File: config.mk
export PLATFORM = ihp-sg13g2
export DESIGN_NAME = interboard_tx_scheduler_flat
export DESIGN_NICKNAME = d
export VERILOG_FILES = /design/src/rtl/interboard_tx_scheduler_if.sv /design/src/rtl/interboard_tx_scheduler.sv /design/src/flat_wrapper.sv
export SDC_FILE = /design/constraint.sdc
export NUM_CORES = 1
export LEC_CHECK = 0
export BUFFER_PORTS_ARGS = -buffer_cell sg13g2_buf_2
export CAP_MARGIN = 15
export CORE_MARGIN = 22
export CORE_UTILIZATION = 30
export DETAILED_ROUTE_END_ITERATION = 7
export GPL_ROUTABILITY_DRIVEN = 0
export PLACE_DENSITY = 0.55
export SLEW_MARGIN = 10
export SYNTH_ARGS = -nofsm -noshare
export SYNTH_HDL_FRONTEND = slang
export SYNTH_SLANG_ARGS = --single-unit
File: constraint.sdc
create_clock -name clk -period 1.3 [get_ports clk]
set_clock_uncertainty 0.1 [all_clocks]
set_input_delay 0.065 -clock clk [delete_from_list [all_inputs] [get_ports clk]]
set_output_delay 0.065 -clock clk [all_outputs]
set_load 0.05 [all_outputs]
File: src/rtl/interboard_tx_scheduler_if.sv
// Interface bundling the request ports and the link handshake of
// interboard_tx_scheduler. The "master" modport is the scheduler side: it
// takes requests and drives the link. The "slave" modport is the
// environment side: it issues requests and answers with tx_ready.
interface interboard_tx_scheduler_if;
  logic       sys_en;
  logic [2:0] sys_msg_type;
  logic [4:0] sys_number;
  logic       ctrl_en;
  logic [2:0] ctrl_msg_type;
  logic [4:0] ctrl_number;
  logic       tx_ready;
  logic       tx_valid;
  logic [2:0] tx_msg_type;
  logic [4:0] tx_number;

  modport master (
    input  sys_en, sys_msg_type, sys_number,
    input  ctrl_en, ctrl_msg_type, ctrl_number,
    input  tx_ready,
    output tx_valid, tx_msg_type, tx_number
  );

  modport slave (
    output sys_en, sys_msg_type, sys_number,
    output ctrl_en, ctrl_msg_type, ctrl_number,
    output tx_ready,
    input  tx_valid, tx_msg_type, tx_number
  );
endinterface

File: src/rtl/interboard_tx_scheduler.sv
// interboard_tx_scheduler: sequences outbound inter-board messages onto one
// link transmitter. System messages (one-entry slot, newest wins) take
// priority over game messages (FIFO). Each message is presented with a
// valid/ready handshake and is followed by a forced idle gap.
// Optional feature: define INTERBOARD_TX_TIMEOUT_EN to abandon a message
// that waits TIMEOUT_CYCLES in SEND without tx_ready (tx_timeout pulses).
// Without the macro SEND waits indefinitely and tx_timeout is tied to 0.
module interboard_tx_scheduler #(
  parameter int unsigned FIFO_DEPTH     = 4,
  parameter int unsigned GAP_CYCLES     = 8,
  parameter int unsigned TIMEOUT_CYCLES = 1000000
) (
  input  logic                               clk,
  input  logic                               rst,
  input  logic                               interboard_rst,
  interboard_tx_scheduler_if.master          bus,
  output logic                               transmit,
  output logic                               game_full,
  output logic [7:0]                         drop_cnt,
  output logic                               tx_timeout
);

  localparam int unsigned PTR_W = (FIFO_DEPTH > 1) ? $clog2(FIFO_DEPTH) : 1;
  localparam int unsigned CNT_W = PTR_W + 1;
  localparam int unsigned GAP_W = $clog2(GAP_CYCLES + 1);
  localparam logic [CNT_W-1:0] FIFO_FULL_CNT = CNT_W'(FIFO_DEPTH);
  localparam logic [GAP_W-1:0] GAP_LOAD      = GAP_W'(GAP_CYCLES);

  // Reject configurations the pointer arithmetic and gap counter cannot handle.
  if (FIFO_DEPTH < 2 || (FIFO_DEPTH & (FIFO_DEPTH - 1)) != 0 ||
      GAP_CYCLES < 1 || TIMEOUT_CYCLES < 1) begin : g_bad_params
    $error("interboard_tx_scheduler: illegal parameter combination");
  end

  typedef struct packed {
    logic [2:0] msg_type;
    logic [4:0] number;
  } msg_t;

  typedef enum logic [1:0] {
    ST_IDLE = 2'd0,
    ST_SEND = 2'd1,
    ST_GAP  = 2'd2
  } state_e;

  // Local and remote resets have identical effect.
  logic reset_all;
  assign reset_all = rst | interboard_rst;

  state_e            state_q;
  msg_t              fifo_mem_q [FIFO_DEPTH];
  logic [PTR_W-1:0]  rd_ptr_q, wr_ptr_q;
  logic [CNT_W-1:0]  count_q, count_d;
  logic              slot_valid_q, slot_valid_d;
  msg_t              slot_q;
  logic [7:0]        drop_cnt_q;
  logic              game_full_q;
  logic              transmit_q;
  logic              tx_valid_q;
  msg_t              tx_msg_q;
  logic [GAP_W-1:0]  gap_cnt_q;
  logic              timeout_hit;

  logic fifo_empty, fifo_full;
  logic sel_sys, sel_fifo, push_ok, push_drop, pending_d;

  assign fifo_empty = (count_q == '0);
  assign fifo_full  = (count_q == FIFO_FULL_CNT);

  // The sys slot always wins arbitration in IDLE; the selected entry is
  // consumed in the same cycle it is latched into the tx registers.
  assign sel_sys   = (state_q == ST_IDLE) && slot_valid_q;
  assign sel_fifo  = (state_q == ST_IDLE) && !slot_valid_q && !fifo_empty;
  // A pop in the same cycle frees the slot a full-FIFO push needs.
  assign push_ok   = bus.ctrl_en && (!fifo_full || sel_fifo);
  assign push_drop = bus.ctrl_en && fifo_full && !sel_fifo;

  // Next occupancy of the FIFO and the sys slot.
  always_comb begin
    // NOTE: every always_comb output gets a default first so no path leaves
    // it unassigned, which would otherwise infer a latch.
    count_d      = count_q;
    slot_valid_d = slot_valid_q;
    if (push_ok && !sel_fifo) begin
      count_d = count_q + CNT_W'(1);
    end else if (!push_ok && sel_fifo) begin
      count_d = count_q - CNT_W'(1);
    end
    if (bus.sys_en) begin
      slot_valid_d = 1'b1;
    end else if (sel_sys) begin
      slot_valid_d = 1'b0;
    end
  end

  assign pending_d = slot_valid_d | (count_d != '0);

  // FIFO pointers, sys slot, drop counter and full flag.
  always_ff @(posedge clk) begin
    // NOTE: sequential state uses non-blocking assignments so every register
    // samples the pre-edge values regardless of statement order.
    if (reset_all) begin
      rd_ptr_q     <= '0;
      wr_ptr_q     <= '0;
      count_q      <= '0;
      slot_valid_q <= 1'b0;
      slot_q       <= '0;
      drop_cnt_q   <= '0;
      game_full_q  <= 1'b0;
    end else begin
      count_q      <= count_d;
      game_full_q  <= (count_d == FIFO_FULL_CNT);
      slot_valid_q <= slot_valid_d;
      if (bus.sys_en) begin
        slot_q <= {bus.sys_msg_type, bus.sys_number};
      end
      if (push_ok) begin
        wr_ptr_q <= wr_ptr_q + PTR_W'(1);
      end
      if (sel_fifo) begin
        rd_ptr_q <= rd_ptr_q + PTR_W'(1);
      end
      if (push_drop && drop_cnt_q != 8'hFF) begin
        drop_cnt_q <= drop_cnt_q + 8'd1;
      end
    end
  end

  // FIFO storage writes.
  always_ff @(posedge clk) begin
    // NOTE: storage is deliberately not reset; the reset pointers and count
    // make stale entries unreachable, and the array maps onto plain RAM.
    if (push_ok) begin
      fifo_mem_q[wr_ptr_q] <= {bus.ctrl_msg_type, bus.ctrl_number};
    end
  end

  // Transmit FSM: IDLE selects, SEND handshakes, GAP enforces spacing.
  always_ff @(posedge clk) begin
    if (reset_all) begin
      state_q    <= ST_IDLE;
      tx_valid_q <= 1'b0;
      tx_msg_q   <= '0;
      gap_cnt_q  <= '0;
      transmit_q <= 1'b0;
    end else begin
      case (state_q)
        ST_IDLE: begin
          if (sel_sys) begin
            tx_msg_q   <= slot_q;
            tx_valid_q <= 1'b1;
            transmit_q <= 1'b1;
            state_q    <= ST_SEND;
          end else if (sel_fifo) begin
            tx_msg_q   <= fifo_mem_q[rd_ptr_q];
            tx_valid_q <= 1'b1;
            transmit_q <= 1'b1;
            state_q    <= ST_SEND;
          end else begin
            transmit_q <= pending_d;
          end
        end
        ST_SEND: begin
          transmit_q <= 1'b1;
          if (bus.tx_ready || timeout_hit) begin
            tx_valid_q <= 1'b0;
            gap_cnt_q  <= GAP_LOAD;
            state_q    <= ST_GAP;
          end
        end
        ST_GAP: begin
          // The count runs GAP_CYCLES..0, so an accept in cycle N lets the
          // next message appear at N+1+GAP_CYCLES+2.
          if (gap_cnt_q == '0) begin
            transmit_q <= pending_d;
            state_q    <= ST_IDLE;
          end else begin
            gap_cnt_q  <= gap_cnt_q - GAP_W'(1);
            transmit_q <= 1'b1;
          end
        end
        default: begin
          tx_valid_q <= 1'b0;
          state_q    <= ST_IDLE;
        end
      endcase
    end
  end

`ifdef INTERBOARD_TX_TIMEOUT_EN
  localparam int unsigned TO_W = $clog2(TIMEOUT_CYCLES + 1);
  localparam logic [TO_W-1:0] TO_LAST = TO_W'(TIMEOUT_CYCLES - 1);

  logic [TO_W-1:0] to_cnt_q;
  logic            tx_timeout_q;

  assign timeout_hit = (state_q == ST_SEND) && !bus.tx_ready && (to_cnt_q == TO_LAST);

  // Wait counter: zero outside SEND so it restarts on every SEND entry.
  always_ff @(posedge clk) begin
    if (reset_all) begin
      to_cnt_q     <= '0;
      tx_timeout_q <= 1'b0;
    end else begin
      tx_timeout_q <= timeout_hit;
      if (state_q == ST_SEND) begin
        to_cnt_q <= to_cnt_q + TO_W'(1);
      end else begin
        to_cnt_q <= '0;
      end
    end
  end

  assign tx_timeout = tx_timeout_q;
`else
  assign timeout_hit = 1'b0;
  assign tx_timeout  = 1'b0;
`endif

  assign bus.tx_valid    = tx_valid_q;
  assign bus.tx_msg_type = tx_msg_q.msg_type;
  assign bus.tx_number   = tx_msg_q.number;
  assign transmit        = transmit_q;
  assign game_full       = game_full_q;
  assign drop_cnt        = drop_cnt_q;

endmodule

File: src/flat_wrapper.sv
// flat-port wrapper written by rule: the top's interface ports become plain ports
module interboard_tx_scheduler_flat 
#(
  parameter int unsigned FIFO_DEPTH     = 4,
  parameter int unsigned GAP_CYCLES     = 8,
  parameter int unsigned TIMEOUT_CYCLES = 1000000
)
  (clk, rst, interboard_rst, transmit, game_full, drop_cnt, tx_timeout, bus_sys_en, bus_sys_msg_type, bus_sys_number, bus_ctrl_en, bus_ctrl_msg_type, bus_ctrl_number, bus_tx_ready, bus_tx_valid, bus_tx_msg_type, bus_tx_number);
  interboard_tx_scheduler_if bus_i ();
  input  logic clk;
  input  logic rst;
  input  logic interboard_rst;
  output logic transmit;
  output logic game_full;
  output logic [7:0] drop_cnt;
  output logic tx_timeout;
  input wire logic [$bits(bus_i.sys_en)-1:0] bus_sys_en;
  input wire logic [$bits(bus_i.sys_msg_type)-1:0] bus_sys_msg_type;
  input wire logic [$bits(bus_i.sys_number)-1:0] bus_sys_number;
  input wire logic [$bits(bus_i.ctrl_en)-1:0] bus_ctrl_en;
  input wire logic [$bits(bus_i.ctrl_msg_type)-1:0] bus_ctrl_msg_type;
  input wire logic [$bits(bus_i.ctrl_number)-1:0] bus_ctrl_number;
  input wire logic [$bits(bus_i.tx_ready)-1:0] bus_tx_ready;
  output wire logic [$bits(bus_i.tx_valid)-1:0] bus_tx_valid;
  output wire logic [$bits(bus_i.tx_msg_type)-1:0] bus_tx_msg_type;
  output wire logic [$bits(bus_i.tx_number)-1:0] bus_tx_number;
  assign bus_i.sys_en = bus_sys_en;
  assign bus_i.sys_msg_type = bus_sys_msg_type;
  assign bus_i.sys_number = bus_sys_number;
  assign bus_i.ctrl_en = bus_ctrl_en;
  assign bus_i.ctrl_msg_type = bus_ctrl_msg_type;
  assign bus_i.ctrl_number = bus_ctrl_number;
  assign bus_i.tx_ready = bus_tx_ready;
  assign bus_tx_valid = bus_i.tx_valid;
  assign bus_tx_msg_type = bus_i.tx_msg_type;
  assign bus_tx_number = bus_i.tx_number;
  interboard_tx_scheduler #(.FIFO_DEPTH(FIFO_DEPTH), .GAP_CYCLES(GAP_CYCLES), .TIMEOUT_CYCLES(TIMEOUT_CYCLES)) u_core (.clk(clk), .rst(rst), .interboard_rst(interboard_rst), .bus(bus_i), .transmit(transmit), .game_full(game_full), .drop_cnt(drop_cnt), .tx_timeout(tx_timeout));
endmodule
==> results of run 1 <==
-- path summary, 6_finish.rpt --
check | endpoint | slack, ps
worst max-delay path | u_core.fifo_mem_q[1][6] | 80
worst min register to register | u_core.bus.tx_number[1] | 190
worst min-delay path | u_core.drop_cnt[6] | 60
worst max register to register | u_core.fifo_mem_q[1][6] | 80
-- metrics by stage --
step / cells / setup TNS, ps / util (%) / setup slack (ps)
4_1_cts: 497 / 0 / 40.9 / 8.70
2_1_floorplan: 397 / -46.3 / - / -5.78
3_3_place_gp: 453 / 0 / 35.5 / 46.8
3_5_place_dp: 453 / 0 / 35.5 / 16.0
5_1_grt: 501 / 0 / 41.2 / 6.45
6_report: 501 / 0 / 41.2 / 82.4
-- repair_timing --
| item | CTS | global route |
|---|---|---|
| setup buffers | 0 | 4 |
| gates resized for setup | 0 | 8 |
| hold buffers | 22 | 1 |
| setup endpoints to repair | 0 | 25 |
| hold endpoints to repair | 44 | 1 |
-- where the power goes --
| part | internal [mW] | switching (mW) | total (mW) |
|---|---|---|---|
| registers | 3.35 | 0.0586 | 3.40 |
| logic | 0.209 | 0.167 | 0.376 |
| clock network | 1.85 | 0.764 | 2.61 |
| total | 5.40 | 0.990 | 6.39 |
-- layer usage --
layer   wire length [µm]  vias up
Metal5                 0        -
Metal4               131        0
Metal1                 -     1484
Metal3              4760       18
Metal2              6030     1159
-- flip-flops by register name (all words and copies together) (netlist names), 2 cells and up, named ones only --
name                    count
u_core.bus.tx_msg_type      3
u_core.bus.tx_number        5
u_core.count_q              3
u_core.drop_cnt             8
u_core.fifo_mem_q          32
u_core.gap_cnt_q            4
u_core.rd_ptr_q             2
u_core.slot_q               8
u_core.state_q              2
u_core.wr_ptr_q             2
-- cell families (layout without fill, tap and decap cells) --
kind of cell,count (synthesis),after routing,synth area share [%]
XOR/XNOR,10,10,2.24
AO/OA/AOI/OAI,48,48,7.30
AND/OR/NAND/NOR,109,109,14.6
buffers and inverters,36,140,4.45
other,2,76,0.224
flip-flops,75,75,56.7
multiplexers,43,43,14.5
-- critical path: cells and delay by family (launching register included) --
family                 cells  cell delay [ps]
flip-flops                 1              200
multiplexers               1              140
buffers and inverters      1              110
AND/OR/NAND/NOR            4              540
-- cells in the final DEF (no fill, tap or decap), types with 2 or more instances in the layout --
master | synthesis | layout
nor2b_1 | 6 | 6
o21ai_1 | 5 | 5
nor4_1 | 7 | 6
nand2_1 | 33 | 33
nor3_2 | 3 | 4
a221oi_1 | 4 | 4
and2_1 | 2 | 2
tiehi | 1 | 75
nor2_1 | 23 | 23
dlygate4sd3_1 | 0 | 22
inv_1 | 15 | 20
nand4_1 | 6 | 6
buf_2 | 0 | 44
buf_16 | 0 | 16
nor3_1 | 10 | 9
a21oi_1 | 30 | 29
buf_1 | 16 | 31
buf_4 | 3 | 5
xnor2_1 | 9 | 9
buf_8 | 2 | 2
dfrbpq_1 | 75 | 73
nand3_1 | 10 | 10
or2_1 | 3 | 3
dfrbpq_2 | 0 | 2
mux4_1 | 8 | 8
a22oi_1 | 9 | 9
mux2_1 | 35 | 35
-- final cells by class --
class,count,share of cell area (%)
tie,76,6.34
sequential,75,42.3
clock buffer,17,8.62
timing repair buffer,103,12.4
inverter,15,0.939
clock inverter,5,0.313
multi-input combinational,210,29.1
==> qor.yml, run 1 <==
layout:
  final_area_um2: 8700
  drive_above_1_share_pct: 15.6
  register_area_um2: 3680
  area_growth_pct: 34.1
  antennaDiodeCount: 0
  layout.nets: 520
  multi_input_area_um2: 2530
  n_fill_cell: 1264
grt:
  grt_util_metal3_pct: 6.94
  use_metal2_pct: 10.5
  grt_max_degree: 17
  antenna_found_initial: 0
  track_usage_pct: 4.26
  grt.metal4_usage_pct: 0
  grt_pass1_wl_mm: 17.4
  busiest_layer: "Metal2"
  grt_pass1_vias: 2828
  overflow: 0
detailed_routing:
  drtPass1Iterations: 4
  routed_wl_mm: 10.9
  drt_iter0_drc: 94
  route.detailed.drc: 0
  routed_via_density: 5.31
  num_vias: 2661
  ant_nets: 0
  wl_per_cell_um: 21.8
min_path:
  hold_depth: 4
  hold_path_class: "in -> reg"
  min_from: "rst"
clock_network:
  cts_root_buf: "buf_8"
  cts_tree: "built"
  cts_max_level: 4
  clk_path_buf_depth: 2
  clock_sinks: 75
  path_clk_slew_ps: 30
  cts_buffers: 17
  clock_latency_ps: 290
sta:
  worst_pin_slew_ps: 314
  period_needed_ps: 1220
  final-setup-viol-count: 0
  hold_slack_ps: 61.8
  final-hold-violation-count: 0
  drv_fanout: 1
  relSlewSlack_pct: 87.5
  post-route-period-util_pct: 93.7
  slew_viol_final: 0
  rsz0062_at_grt: "no"
  fmax_mhz: 821
yosys:
  synth-seq-cells: 75
  ys.flop_type: "dfrbpq_1"
  synth_cell_type_count: 31
  syn-mean-instance-area_um2: 20.1
  yosys.area.top_type_share_pct: 56.7
  ys_seq_area_share_pct: 56.7
  synth.cell_area_um2: 6480
  synth_area_leaders: "dfrbpq_1 57%, mux2_1 9.8%, mux4_1 4.7%"
  synth.most_common_cell: "dfrbpq_1"
  synth_warnings: 1
  yosys-top-cells-count: "75 x dfrbpq_1, 35 x mux2_1, 33 x nand2_1"
  netlist.top_cell.by_area: "dfrbpq_1"
  synthCells: 323
status:
  violations: "fanout limit"
  outcome: "finished, violations left"
pwr:
  totalPowerFinal_mw: 6.39
  powerDensity_nw_per_um2: 735
  ir_drop_mv: 17.5
  p_leak_nw: 833
critical_path:
  reg2reg_depth: 6
  max_stage_delay_ps: 200
  cp-start-kind: "flop"
  cpMostUsedCell: "nand3_1"
  reg2reg_from: "u_core.state_q[0]"
  cp_max_fo: 8
  critPathKind: "reg -> reg"
  required_ps: 1370
  critPathArrivalTime_ps: 1290
  cp-startpoint: "u_core.state_q[0]"
  worstSetupEndpointType: "flop"
  worstPathCellList: "or3_1 -> nand3_1 -> nand3_1 -> or2_1 -> buf_4 -> mux2_1"
  cp_slowest_cell: "dfrbpq_2"
floorplan:
  dieWidth_um: 191
  core_area_um2: 21100
  dieHeight_um: 191
  rows: 38
  dieArea_um2: 36500
  io_pins: 42
  initial_utilization_pct: 30.7
  n_tap_cell: 0
place:
  dp.final_hpwl_mm: 8.31
  dpl_cell_area_um2: 7490
  io_buffers: 40
run:
  cap_viol_max_count: 0
(Power assumes the default switching activity.)
==> run 2: changes to the inputs <==
--- a/config.mk
+++ b/config.mk
@@ -8,10 +8,10 @@
 export BUFFER_PORTS_ARGS = -buffer_cell sg13g2_buf_2
 export CAP_MARGIN = 15
 export CORE_MARGIN = 22
-export CORE_UTILIZATION = 30
+export CORE_UTILIZATION = 52
 export DETAILED_ROUTE_END_ITERATION = 7
 export GPL_ROUTABILITY_DRIVEN = 0
-export PLACE_DENSITY = 0.55
+export PLACE_DENSITY = 0.83
 export SLEW_MARGIN = 10
 export SYNTH_ARGS = -nofsm -noshare
 export SYNTH_HDL_FRONTEND = slang
==> run 2 against run 1 <==
  * The run still ends with fanout limit unresolved
  * Die area shrank 34%
  * Critical endpoint is now u_core.slot_q[0]
  * Final area shrank 3.3%
  * Setup slack lost 79 ps
  * Core utilization grew 28 points
  * Non-clock buffer count grew 3
  * Critical path depth is the same
  * Count of clock-buffer cells in the layout is the same
  * Fmax shrank 6.1%
  * Power shrank 16%
  * Highest routed layer unchanged
  * Sequential power is essentially flat
  * Critical path type is now in -> reg
  * Cell count grew 0.60%
==> qor.yml, run 2 (synthesized netlist as in run 1, its figures left out) <==
grt:
  overflow: 0  # unchanged
  track_usage_pct: 7.16  # +2.9 points
  antenna_found_initial: 0  # unchanged
  grt_pass1_wl_mm: 19.2  # +10%
  grt_pass1_vias: 2973  # +5.1%
  grt_max_degree: 17  # unchanged
clock_network:
  cts_max_level: 4  # unchanged
  cts_tree: "built"
  clock_latency_ps: 330  # +40 ps
  clock_sinks: 75  # unchanged
  clk_path_buf_depth: 2  # unchanged
  path_clk_slew_ps: 30  # about the same
  cts_buffers: 17  # unchanged
  cts_root_buf: "buf_4"
detailed_routing:
  route.detailed.drc: 0  # unchanged
  ant_nets: 0  # unchanged
  routed_via_density: 5.65  # +6.4%
  drtPass1Iterations: 4  # unchanged
  dr_wl_metal3_mm: 4.56  # -4.2%
  drt_iter0_drc: 231  # +150%
  wl_per_cell_um: 24.1  # +10%
  route.metal4.wl_um: 733  # +460%
  num_vias: 2849  # +7.1%
  drt-metal2-wl_mm: 6.84  # +13%
  routed_wl_mm: 12.1  # +11%
sta:
  final-hold-violation-count: 0  # unchanged
  worst_pin_slew_ps: 295  # -19.6 ps
  post-route-period-util_pct: 99.8  # +6.1 points
  finalSetupTns_ps: 0  # unchanged
  period_needed_ps: 1300  # +79.3 ps
  relSlewSlack_pct: 88.2  # +0.78 points
  rsz0062_at_grt: "yes"
  final-setup-viol-count: 0  # unchanged
  slew_viol_final: 0  # unchanged
  fmax_mhz: 771  # -6.1%
  drv_fanout: 1  # unchanged
pwr:
  power.share.clock_pct: 28.8  # -12 points
  powerDensity_nw_per_um2: 635  # -14%
  p_leak_nw: 299  # -64%
  internal_power_mw: 4.50  # -17%
  switching_share_pct: 15.8  # +0.28 points
  p_switching_uw: 841  # -15%
  ir_drop_mv: 29.4  # +68%
  totalPowerFinal_mw: 5.34  # -16%
  seqPwrFrac_pct: 63.7  # +10 points
  combPwrFrac_pct: 7.5  # +1.6 points
floorplan:
  rows: 29  # -24%
  dieArea_um2: 24200  # -34%
  io_pins: 42  # unchanged
  n_tap_cell: 0  # unchanged
  core_area_um2: 12200  # -42%
  initial_utilization_pct: 53.1  # +22 points
  dieWidth_um: 156  # -19%
  dieHeight_um: 156  # -19%
critical_path:
  cp_top_family: "buffers and inverters"
  cpMostUsedCell: "dlygate4sd3_1"
  reg2reg_slack_ps: 40  # -40 ps
  worstPathCellList: "dlygate4sd3_1 -> buf_2 -> nand2_1 -> dlygate4sd3_1 -> a21oi_1 -> dlygate4sd3_1"
  max_stage_delay_ps: 400  # +200 ps
  critPathArrivalTime_ps: 1410  # +120 ps
  crit_buf_inv: 4  # +3
  worstSetupEndpointType: "flop"
  cp_max_fo: 4  # -4
  cp_slowest_cell: "dlygate4sd3_1"
  critPathKind: "in -> reg"
  required_ps: 1410  # +40 ps
  cp-start-kind: "input pin"
place:
  dpl_cell_area_um2: 7460  # -0.44%
  io_buffers: 40  # unchanged
  dp.final_hpwl_mm: 8.26  # -0.64%
layout:
  drive_above_1_share_pct: 15.1  # -0.49 points
  register_area_um2: 3680  # unchanged
  layout_commonest_cell: "tiehi"
  multi_input_area_um2: 2510  # -0.65%
  layout_common_cells: "75 x tiehi, 73 x dfrbpq_1, 45 x buf_2"
  antennaDiodeCount: 0  # unchanged
  regMostFlops: "u_core.fifo_mem_q"
  largest_register_ffs: 32  # unchanged
  area_growth_pct: 29.8
  layout.nets: 523  # +0.58%
  final_area_um2: 8410  # -3.3%
  n_fill_cell: 530  # -58%
min_path:
  hold_path_class: "in -> reg"
run:
  cap_viol_max_count: 0  # unchanged
status:
  outcome: "finished, violations left"
  violations: "fanout limit"
[run 2: cell count changes in the layout (fill, tap and decap cells not counted), sizes merged]
cell         previous run  this run
buf                    98        93
dlygate4sd3            22        30
[run 2: path summary, 6_finish.rpt]
check,start,end,cells after the start
setup / recovery,bus_sys_en,u_core.slot_q[0],6
hold / removal,rst,u_core.bus.tx_number[1],4
setup reg to reg,u_core.state_q[0],u_core.fifo_mem_q[0][3],7
hold reg to reg,u_core.bus.tx_msg_type[2],u_core.bus.tx_msg_type[2],2
[run 2: per-stage QoR]
stage	std cells	util, %	hold slack (ps)	worst slack [ps]
floorplan	397	-	70.8	-5.78
global placement	449	61.1	143	79.7
detailed placement	449	61.1	147	8.42
CTS	503	68.7	32.4	24.8
global route	504	68.9	28.1	-30.3
finish	504	68.9	28.2	3.13
[run 2: power groups by stage]
stage,Clock (mW),Combinational (mW),Sequential [mW]
after floorplan,0,0.235,3.42
final,1.54,0.401,3.40
after CTS,1.56,0.389,3.40
after global placement,0,0.321,3.43
after global routing,1.66,0.439,3.41
after detailed placement,0,0.332,3.43
[run 2: layout make-up]
cell class | count | area share, %
sequential | 75 | 43.7
multi-input combinational | 210 | 29.9
timing repair buffer | 106 | 13.9
tie | 76 | 6.56
clock buffer | 17 | 4.66
inverter | 15 | 0.971
clock inverter | 5 | 0.324
[run 2: timing repair]
item                       in CTS  in global routing
resized for setup               0                  7
hold buffers                   30                  0
setup buffers                   2                  1
pin swaps                       1                  3
setup endpoints to repair       6                 34
hold endpoints to repair       47                  0
[run 2: per-layer routing]
layer / up-vias / GRT usage [%] / share of wire, %
Metal1: 1489 / - / -
Metal2: 1250 / 19.6 / 56
Metal3: 110 / 10.0 / 38
Metal4: 0 / 0.229 / 6.0
Metal5: - / 0 / 0
[run 2: worst min-delay path, stage by stage]
cell     delay, ps
buf_2           50
or2_1          120
buf_2          140
a21oi_1         40
==> run 3: changes to the inputs <==
--- a/config.mk
+++ b/config.mk
@@ -5,11 +5,11 @@
 export SDC_FILE = /design/constraint.sdc
 export NUM_CORES = 1
 export LEC_CHECK = 0
-export BUFFER_PORTS_ARGS = -buffer_cell sg13g2_buf_2
 export CAP_MARGIN = 15
 export CORE_MARGIN = 22
-export CORE_UTILIZATION = 52
+export CORE_UTILIZATION = 55
 export DETAILED_ROUTE_END_ITERATION = 7
+export DONT_BUFFER_PORTS = 1
 export GPL_ROUTABILITY_DRIVEN = 0
 export PLACE_DENSITY = 0.83
 export SLEW_MARGIN = 10
==> run 3 against run 2 <==
  * The run ends with fanout limit, setup timing unresolved
  * Register-to-register slack got worse by 40 ps
  * Sequential share of layout area increased by 0.54 points
  * Sequential power about the same
  * Core utilization is 3.5 points higher
  * Count of clock-buffer cells in the layout is the same
  * Sequential cell count did not move
  * Setup slack got worse by 5.6 ps
  * Cell count shrank 3.8%
  * Global-route usage rose by 0.22 points
  * Fmax decreased by 0.43%
  * First-iteration DRC count rose by 26%
  * Critical path depth did not move
  * Critical path type is now reg -> reg
  * Largest power group unchanged
==> qor.yml, run 3 (synthesized netlist as in run 1, its figures left out) <==
critical_path:
  required_ps: 1410  # about the same
  cp-start-kind: "flop"
  critPathCapture: "u_core.fifo_mem_q[2][5]"
  cp-startpoint: "u_core.state_q[1]"
  reg2reg_depth: 6  # -1
  worstSetupEndpointType: "flop"
  reg2reg_slack_ps: -2  # -40 ps
  reg2reg_from: "u_core.state_q[1]"
  r2r_end: "u_core.fifo_mem_q[2][5]"
  cp_max_fo: 8  # +4
  critPathKind: "reg -> reg"
  critPathArrivalTime_ps: 1420  # about the same
layout:
  drive_above_1_share_pct: 8.25  # -6.8 points
  register_area_um2: 3680  # about the same
  largest_register_ffs: 32  # unchanged
  area_growth_pct: 28.2
  antennaDiodeCount: 0  # unchanged
  layout.nets: 504  # -3.6%
  multi_input_area_um2: 2540  # +0.94%
  layout_commonest_cell: "tiehi"
  regMostFlops: "u_core.fifo_mem_q"
  final_area_um2: 8310  # -1.2%
  layout_common_cells: "75 x tiehi, 72 x dfrbpq_1, 39 x buf_1"
  n_fill_cell: 463  # -13%
  fin_util_pct: 72.4  # +3.5 points
floorplan:
  initial_utilization_pct: 56.5  # +3.4 points
  dieArea_um2: 23300  # -3.9%
  rows: 28  # -3.4%
  n_tap_cell: 0  # unchanged
  io_pins: 42  # unchanged
  dieWidth_um: 153  # -2.0%
  core_area_um2: 11500  # -5.9%
  dieHeight_um: 153  # -2.0%
grt:
  antenna_found_initial: 0  # unchanged
  track_usage_pct: 7.38  # +0.22 points
  overflow: 0  # unchanged
  grt_pass1_wl_mm: 19.2  # +0.22%
  grt_pass1_vias: 2801  # -5.8%
  grt_max_degree: 17  # unchanged
detailed_routing:
  num_vias: 2951  # +3.6%
  routed_wl_mm: 13.2  # +9.1%
  routed_via_density: 6.08  # +7.6%
  route.detailed.drc: 0  # unchanged
  drt_iter0_drc: 292  # +26%
  drtPass1Iterations: 4  # unchanged
  ant_nets: 0  # unchanged
  wl_per_cell_um: 27.3  # +13%
clock_network:
  cts_max_level: 4  # unchanged
  cts_tree: "built"
  clk_path_buf_depth: 2  # unchanged
  cts_buffers: 17  # unchanged
  clock_sinks: 75  # unchanged
  path_clk_slew_ps: 30  # about the same
  clock_latency_ps: 330  # about the same
  cts_root_buf: "buf_4"
min_path:
  hold_path_class: "in -> reg"
sta:
  fin_ws_ps: -2.45  # -5.58 ps
  fmax_mhz: 768  # -0.43%
  period_needed_ps: 1300  # +5.58 ps
  rsz0062_at_grt: "yes"
  final-setup-viol-count: 1  # +1
  worst_pin_slew_ps: 305  # +10.1 ps
  drv_fanout: 1  # unchanged
  relSlewSlack_pct: 87.8  # -0.40 points
  slew_viol_final: 0  # unchanged
  final-hold-violation-count: 0  # unchanged
  post-route-period-util_pct: 100  # +0.43 points
  finalSetupTns_ps: -2.45  # -2.45 ps
place:
  dpl_cell_area_um2: 7160  # -4.1%
  io_buffers: 0  # -100%
  dp.final_hpwl_mm: 8.02  # -2.9%
pwr:
  combPwrFrac_pct: 7.1  # -0.4 points
  p_leak_nw: 262  # -12%
  powerDensity_nw_per_um2: 646  # +1.7%
  switching_share_pct: 16.4  # +0.61 points
  ir_drop_mv: 7.00  # -76%
  power.share.clock_pct: 29.2  # +0.4 points
  internal_power_mw: 4.49  # -0.20%
  p_switching_uw: 878  # +4.4%
  totalPowerFinal_mw: 5.37  # +0.53%
  seqPwrFrac_pct: 63.7  # about the same
run:
  cap_viol_max_count: 0  # unchanged
status:
  violations: "fanout limit, setup timing"
  outcome: "finished, violations left"
==> run 3: changes by cell type in the layout (fill, tap and decap cells not counted), sizes merged <==
cell | before | now
dlygate4sd3 | 30 | 38
buf | 93 | 66
==> run 3: critical path: stages, from the launching register on <==
cell	delay, ps
dfrbpq_2	190
or3_1	200
nand3_1	120
buf_1	100
nand4_1	180
buf_8	150
mux2_1	140
==> run 3: how the worst min path moves through the flow <==
stage / startpoint / end / slack [ps] / cells past startpoint
finish: bus_ctrl_msg_type[2] / u_core.fifo_mem_q[0][7] / 180 / 2
detailed placement: bus_sys_number[1] / u_core.slot_q[1] / 80 / 2
global route: bus_ctrl_number[2] / u_core.fifo_mem_q[2][2] / 170 / 2
global placement: bus_sys_number[3] / u_core.slot_q[3] / 80 / 2
CTS: bus_tx_ready / u_core.bus.tx_valid / 170 / 3
floorplan: bus_sys_number[1] / u_core.slot_q[1] / 70 / 2
==> run 3: area by class of cell <==
cell class / instances / area share (%)
Tie cell: 76 / 6.63
Clock inverter: 5 / 0.327
Multi-Input combinational cell: 210 / 30.5
Inverter: 15 / 0.982
Timing Repair Buffer: 87 / 12.6
Clock buffer: 17 / 4.71
Sequential cell: 75 / 44.3
==> run 3: power groups by stage <==
| stage | clock, mW | sequential (mW) | combinational [mW] |
|---|---|---|---|
| after global placement | 0 | 3.44 | 0.269 |
| final | 1.57 | 3.42 | 0.381 |
| after floorplan | 0 | 3.42 | 0.235 |
| after detailed placement | 0 | 3.45 | 0.278 |
| after CTS | 1.57 | 3.42 | 0.353 |
| after global routing | 1.67 | 3.44 | 0.410 |
==> run 3: layer usage <==
layer	wire length (µm)	track usage [%]	vias up
Metal1	-	-	1448
Metal2	7460	20.6	1374
Metal3	4820	9.87	123
Metal4	946	0.432	6
Metal5	16	0	-
==> run 3: metrics by stage <==
step | setup slack (ps) | hold slack (ps) | cells
floorplan | -5.78 | 70.8 | 397
global placement | 97.7 | 79.4 | 415
detailed placement | 44.6 | 82.1 | 415
CTS | 29.5 | 173 | 475
global route | -57.0 | 174 | 485
finish | -2.45 | 181 | 485
==> run 3: what timing repair did <==
action / 4_1_cts / 5_1_grt
hold buffers: 38 / 0
resized for setup: 0 / 8
setup endpoints to repair: 0 / 20
setup buffers: 0 / 8
endpoints found under the hold margin: 64 / 0
